[src/rtl/rand_pkg.sv]
// Shared types and helpers for the random-number server: LFSR width,
// lockup value, FSM state encoding and the LFSR feedback function.
package rand_pkg;
  localparam int LFSR_W = 6;
  localparam logic [LFSR_W-1:0] LFSR_LOCKUP = 6'h3F;

  typedef enum logic [1:0] {S_IDLE, S_DRAW, S_DONE} state_t;

  // XNOR feedback for x^6+x^5+1; all-ones is the single unreachable state
  function automatic logic [LFSR_W-1:0] lfsr_next(input logic [LFSR_W-1:0] s);
    return {s[4:0], ~(s[5] ^ s[4])};
  endfunction
endpackage

[src/rtl/rand_server_lfsr6.sv]
// 6-bit XNOR LFSR with synchronous seed load; a lockup seed is replaced
// by zero so the register can never stick.
module lfsr6
  import rand_pkg::*;
(
  input  logic              clk,
  input  logic              reset,
  input  logic              load,
  input  logic [LFSR_W-1:0] seed,
  output logic [LFSR_W-1:0] out
);
  always_ff @(posedge clk or posedge reset) begin
    if (reset)     out <= '0;
    else if (load) out <= (seed == LFSR_LOCKUP) ? '0 : seed;
    else           out <= lfsr_next(out);
  end
endmodule

[src/rtl/rand_server.sv]
// Round-robin server handing out LFSR draws in [0, limit] by bounded
// rejection sampling; one shared LFSR so no two consumers see the same draw.
module rand_server
  import rand_pkg::*;
#(
  parameter int N_REQ     = 4,
  parameter int MAX_TRIES = 8
) (
  input  logic                    clk,
  input  logic                    reset,
  input  logic [N_REQ-1:0]        req,
  input  logic [LFSR_W*N_REQ-1:0] limit,
  input  logic                    seed_load,
  input  logic [LFSR_W-1:0]       seed,
  output logic [N_REQ-1:0]        ack,
  output logic [LFSR_W-1:0]       rdata,
  output logic                    timeout,
  output logic                    busy
);
  localparam int IW = $clog2(N_REQ);
  localparam logic [5:0] LAST_TRY = 6'(MAX_TRIES - 1);

  state_t            state;
  logic [IW-1:0]     idx, ptr, pick, j;
  logic              found, load;
  logic [LFSR_W-1:0] lim, s;
  logic [5:0]        tries;
  logic [N_REQ-1:0]  sel;
  logic [LFSR_W-1:0] lim_arr [N_REQ];

  for (genvar g = 0; g < N_REQ; g++) begin : g_lim
    assign lim_arr[g] = limit[LFSR_W*g +: LFSR_W];
  end

  // A seed load in IDLE wins over a grant; the grant waits one edge
  assign load = (state == S_IDLE) && seed_load;

  lfsr6 u_lfsr (
    .clk  (clk),
    .reset(reset),
    .load (load),
    .seed (seed),
    .out  (s)
  );

  // Round-robin scan starting just after the last granted requester
  always_comb begin
    found = 1'b0;
    pick  = '0;
    j     = '0;
    for (int k = 1; k <= N_REQ; k++) begin
      j = IW'((int'(ptr) + k) % N_REQ);
      if (!found && req[j]) begin
        found = 1'b1;
        pick  = j;
      end
    end
  end

  always_comb begin
    sel      = '0;
    sel[idx] = 1'b1;
  end

  always_ff @(posedge clk or posedge reset) begin
    if (reset) begin
      state   <= S_IDLE;
      idx     <= '0;
      ptr     <= IW'(N_REQ - 1);
      lim     <= '0;
      tries   <= '0;
      ack     <= '0;
      rdata   <= '0;
      timeout <= 1'b0;
      busy    <= 1'b0;
    end else begin
      case (state)
        S_IDLE: begin
          ack     <= '0;
          rdata   <= '0;
          timeout <= 1'b0;
          if (!seed_load && found) begin
            idx   <= pick;
            ptr   <= pick;
            lim   <= lim_arr[pick];
            tries <= '0;
            busy  <= 1'b1;
            state <= S_DRAW;
          end
        end
        S_DRAW: begin
          if (s <= lim) begin
            ack     <= sel;
            rdata   <= s;
            timeout <= 1'b0;
            state   <= S_DONE;
          end else if (tries == LAST_TRY) begin
            ack     <= sel;
            rdata   <= lim;
            timeout <= 1'b1;
            state   <= S_DONE;
          end else begin
            tries <= tries + 6'd1;
          end
        end
        S_DONE: begin
          ack     <= '0;
          rdata   <= '0;
          timeout <= 1'b0;
          busy    <= 1'b0;
          state   <= S_IDLE;
        end
        default: state <= S_IDLE;
      endcase
    end
  end
endmodule

[config.mk]
export PLATFORM = ihp-sg13g2
export DESIGN_NAME = rand_server
export DESIGN_NICKNAME = d
export VERILOG_FILES = /design/src/rtl/rand_pkg.sv /design/src/rtl/rand_server_lfsr6.sv /design/src/rtl/rand_server.sv
export SDC_FILE = /design/constraint.sdc
export NUM_CORES = 1
export LEC_CHECK = 0
export BUFFER_PORTS_ARGS = -buffer_cell sg13g2_buf_2
export CAP_MARGIN = 20
export CORE_AREA = 17 17 104 124
export DETAILED_ROUTE_END_ITERATION = 7
export DIE_AREA = 0 0 121 141
export PLACE_DENSITY = 0.78
export SYNTH_ARGS = -nofsm -noshare
export SYNTH_HDL_FRONTEND = slang
export SYNTH_SLANG_ARGS = --single-unit
export TNS_END_PERCENT = 10
[constraint.sdc]
create_clock -name clk -period 1.55 [get_ports clk]
set_clock_uncertainty 0.1 [all_clocks]
set_input_delay 0.155 -clock clk [delete_from_list [all_inputs] [get_ports clk]]
set_output_delay 0.155 -clock clk [all_outputs]
set_load 0.03 [all_outputs]
==> out/metrics.cfg, run 1 <==
[critical_path]
cp_common_cell=nand4_1
cp-end-kind=flop
worstPathArrival_ns=1.41
path_buf_inv=2
worstSetupPathType=reg2reg
crit_path_max_incr_delay_ns=0.23
cp_top_family=simple AND/OR/NAND/NOR gates
critPathSlowestCell=dfrbpq_1
crit_chain=nor2b_2, or4_1, a21oi_1, nor4_2, buf_1, buf_2, nand4_1, nand4_1
reg2reg_slack_ns=0.15
crit_path_max_fanout=7
crit_path_start_kind=flop
cp.required_ns=1.56

[clock_tree]
htreeDepth=3
clock_latency_ns=0.23
cts_made_buffers=9
clockBufferDepth=2
postCtsSetupRepairBufs=0
cts_root_buffer=buf_4
cts_sinks=36
cts_tree=built
clk_pin_slew_worst_paths_ns=0.04

[placed_design]
post-place-ws_ns=0.141
hpwl_um=6120
postPlaceCellArea_um2=4410
port_buffers=48
globalplace.congestion=0.565

[detailed_routing]
wl_um=7840
ant_nets=0
drc=0
num_vias=1991
dr.pass1.iters=4
first_iter_violations=176
wl_per_cell_um=25.1
vias_per_cell=6.38

[timing]
fmax_mhz=714
period_minus_slack_ns=1.40
drv_fanout=0
hold_viol=0
tightest_slew_ns=0.262
finalSetupViolCount=0
setup_ws_ns=0.148
fin_tns_setup_ns=0
slew_violations=0
rsz0062_at_grt=no
slew_headroom=0.896
min_period_over_period=0.904

[layout]
final_common_cell=buf_2
fin_util=0.528
num_antenna_cells=0
drive_gt1_frac=0.247
nFillCells=506
finalInstanceArea_um2=4650
synthToLayoutAreaGrowth_pct=17.1
final_cell_mix=buf_2 (56), dfrbpq_1 (36), nand4_1 (23), nand2_1 (21), buf_1 (21)
nNetsFinal=347

[power]
ir_worst_vdd_mv=12.7
power_density_nw_per_um2=848
power_mw=3.95
power.leakage_nw=284

[floorplan]
taps=0
fp-row-count=27
boundaryPins=49
die_area_um2=17100
initial_core_util=0.450
die_w_um=121
die_h_um=141
coreArea_um2=8820

[synth]
ys_types=36
yosys.area.top_type=dfrbpq_1
synth-main-ff-cell=dfrbpq_1
syn_nets=271
synthTopCellsByArea=dfrbpq_1 (44%), nand4_1 (6.3%), mux4_1 (5.8%), nand3_1 (4.6%), o21ai_1 (3.9%)
yosysSeqAreaShare=0.444
synth_seq_cells=36
syn_avg_cell_area_um2=17.0
synth.top_cell.area_share=0.444
yosys_warnings=1
netlist_area_um2=3970
synth_cells=234

[global_routing]
antenna_found_initial=0
grt_max_degree=9
grtUsageTotal=0.0665
overflow=0
grt_pass1_wl_um=12700
grt_pass1_vias=2081

[flow_run]
max_cap_violations=0

[min_path]
min_path_type=in2reg

[outcome]
status=finished, final reports clean

## worst paths after layout
path	startpoint	endpoint	cells past startpoint
setup / recovery	u_lfsr.out[4]$_DFF_PP0_	rdata[3]$_DFFE_PP0P_	8
hold / removal	seed[0]	u_lfsr.out[0]$_DFF_PP0_	3
setup reg to reg	u_lfsr.out[4]$_DFF_PP0_	rdata[3]$_DFFE_PP0P_	8
hold reg to reg	timeout$_DFFE_PP0P_	timeout$_DFFE_PP0P_	2
max in group asynchronous	reset	lim[4]$_DFFE_PP0P_	4
min in group asynchronous	reset	busy$_DFFE_PP0P_	2
## per-stage QoR
| step | hold slack, ns | cells |
|---|---|---|
| 6_report | 0.0218 | 312 |
| 3_3_place_gp | 0.188 | 294 |
| 2_1_floorplan | 0.160 | 234 |
| 4_1_cts | 0.0180 | 312 |
| 5_1_grt | 0.00483 | 312 |
| 3_5_place_dp | 0.196 | 294 |
## Yosys cell counts, types with 4 or more instances
cell       n
buf_8      4
or4_1      6
mux4_1     6
or2_1      5
or2_2      4
inv_1     10
o21ai_1   17
buf_2      6
nand4_1   23
dfrbpq_1  36
a22oi_1    4
and2_1     4
mux2_1     6
buf_1      5
a21oi_1    8
nor2b_1    4
nor3_1     7
nand3_1   20
nand2_1   21
nor2_1     8
## cell families after synthesis
logic type                count (synthesis)  synth area share
buffers and inverters                    28            0.0694
AOI/OAI and AO/OA                        33            0.0813
muxes                                    13            0.0900
DFF                                      36             0.444
xor gates and xnor gates                  1           0.00365
and+or+nand+nor                         123             0.312
## worst min-delay path: cells and delay by family
kind,cells,cell delay (ns)
simple gates,1,0.05
compound gates,1,0.05
buf+inv,1,0.06
## area by class of cell
class	instances	area, µm²	area share
Timing Repair Buffer	82	742	0.160
Multi-Input combinational cell	170	1930	0.415
Clock buffer	9	131	0.0281
Inverter	11	61.7	0.0133
Sequential cell	36	1760	0.379
Clock inverter	4	21.8	0.00468
## what timing repair did
action	CTS	global route
hold endpoints to repair	5	0
resized for setup	0	2
setup endpoints to repair	0	6
hold buffers	5	0
## state kept, by name, indices dropped and copies added (netlist names)
signal	count
busy	1
timeout	1
ptr	2
tries	6
idx	2
lim	6
rdata	6
u_lfsr.out	6
state	2
ack	4
## report_power, final
part	switching (mW)	internal (mW)	total, mW
clock network	0.214	0.220	0.434
logic	0.803	0.683	1.49
registers	0.245	1.78	2.03
total	1.26	2.69	3.95
## metal layers
layer,GRT usage,wire length (µm)
Metal2,0.174,4340
Metal3,0.0998,3330
Metal4,0,167
Metal5,0,0
(Power assumes the default switching activity.)
==> inputs of run 2 (changes only) <==
--- a/config.mk
+++ b/config.mk
@@ -8,6 +8,7 @@
 export BUFFER_PORTS_ARGS = -buffer_cell sg13g2_buf_2
 export CAP_MARGIN = 20
 export CORE_AREA = 17 17 104 124
+export CTS_BUF_LIST = sg13g2_buf_2
 export DETAILED_ROUTE_END_ITERATION = 7
 export DIE_AREA = 0 0 121 141
 export PLACE_DENSITY = 0.78
==> out/metrics.cfg, run 2 (same netlist as run 1, synthesis figures left out) <==
[critical_path]
cp_common_cell=a21oi_1
crit_chain=nor2b_2, or4_1, a21oi_1, nor4_2, buf_2, buf_1, a21oi_1, nor3_1
cp_top_family=simple AND/OR/NAND/NOR gates
crit_path_start_kind=flop
critPathSlowestCell=dfrbpq_1
crit_path_max_incr_delay_ns=0.24
cp-end-kind=flop
worstPathArrival_ns=1.43
crit_path_max_fanout=8
cp.required_ns=1.56
path_buf_inv=2
worstSetupPathType=reg2reg

[floorplan]
initial_core_util=0.450
boundaryPins=49
die_h_um=141
die_area_um2=17100
die_w_um=121
coreArea_um2=8820
fp-row-count=27
taps=0

[timing]
slew_headroom=0.896
finalSetupViolCount=0
rsz0062_at_grt=no
hold_viol=0
min_period_over_period=0.915
hold_slack_ns=0.0746
fmax_mhz=705
fin_tns_setup_ns=0
slew_violations=0
period_minus_slack_ns=1.42
tightest_slew_ns=0.262
drv_fanout=0

[global_routing]
antenna_found_initial=0
grt_pass1_wl_um=12700
grt_max_degree=9
grt_pass1_vias=2086
overflow=0
grtUsageTotal=0.0668

[layout]
synthToLayoutAreaGrowth_pct=16.3
num_antenna_cells=0
drive_gt1_frac=0.246
final_common_cell=buf_2
final_cell_mix=buf_2 (65), dfrbpq_1 (36), nand4_1 (23), nand2_1 (21), buf_1 (21)
nNetsFinal=348

[min_path]
min_path_type=in2reg

[clock_tree]
cts_root_buffer=buf_2
cts_sinks=36
cts_made_buffers=9
postCtsSetupRepairBufs=0
cts_tree=built
clockBufferDepth=2
htreeDepth=3
clock_latency_ns=0.25
clk_pin_slew_worst_paths_ns=0.06

[detailed_routing]
wl_per_cell_um=25.1
num_vias=2012
dr.pass1.iters=4
first_iter_violations=192
drc=0
wl_um=7860
ant_nets=0
vias_per_cell=6.43

[power]
power.leakage_nw=285
ir_worst_vdd_mv=12.2
power_density_nw_per_um2=830

[outcome]
status=finished, final reports clean

[placed_design]
hpwl_um=6120
port_buffers=48
globalplace.congestion=0.565

[flow_run]
max_cap_violations=0

==> run 2: worst paths after layout <==
path / slack (ns) / start / end / depth (start not counted)
setup / recovery: 0.13 / u_lfsr.out[4]$_DFF_PP0_ / tries[2]$_DFFE_PP0P_ / 8
hold / removal: 0.07 / seed_load / state[0]$_DFFE_PP0P_ / 3
setup reg to reg: 0.13 / u_lfsr.out[4]$_DFF_PP0_ / tries[2]$_DFFE_PP0P_ / 8
hold reg to reg: 0.21 / u_lfsr.out[0]$_DFF_PP0_ / u_lfsr.out[1]$_DFF_PP0_ / 2
max in group asynchronous: 0.82 / reset / lim[4]$_DFFE_PP0P_ / 4
min in group asynchronous: 0.08 / reset / busy$_DFFE_PP0P_ / 2
==> run 2: metal layers <==
| metal | global-route usage | vias to the layer above | wire (µm) |
|---|---|---|---|
| Metal1 | - | 1050 | - |
| Metal3 | 0.100 | 47 | 3350 |
| Metal5 | 0 | - | 22 |
| Metal4 | 0.000271 | 2 | 238 |
| Metal2 | 0.174 | 913 | 4250 |
==> run 2: report_power, final <==
part / total [mW] / switching, mW / internal (mW)
combinational: 1.48 / 0.801 / 0.684
sequential: 2.02 / 0.248 / 1.78
clock: 0.326 / 0.204 / 0.122
==> run 2: layout make-up <==
class                   instances  area (µm²)
clock buffers                   9        81.6
fillers                       504        4200
inverters                      11        61.7
clock inverters                 4        21.8
repair buffers                 83         758
multi-input cells             170        1930
flip-flops and latches         36        1760
==> run 2: repair_timing <==
item | CTS | global route
resized for setup | 0 | 2
hold buffers | 6 | 0
endpoints found under the hold margin | 6 | 0
endpoints found under the setup margin | 0 | 7
==> run 2: metrics by stage <==
stage | util | instance area, µm² | instances | worst slack [ns] | power [mW]
floorplan | - | 3970 | 234 | 0.339 | 3.26
global route | 0.524 | 4620 | 313 | 0.00259 | 4.08
detailed placement | 0.501 | 4410 | 294 | 0.141 | 3.50
finish | 0.524 | 4620 | 313 | 0.131 | 3.84
global placement | 0.501 | 4410 | 294 | 0.200 | 3.46
CTS | 0.523 | 4620 | 313 | 0.112 | 3.82
==> run 2: tightest hold or removal path, stage by stage <==
cell and delay, ns:
buf_2 0.08, nor4_2 0.05, a21o_1 0.10
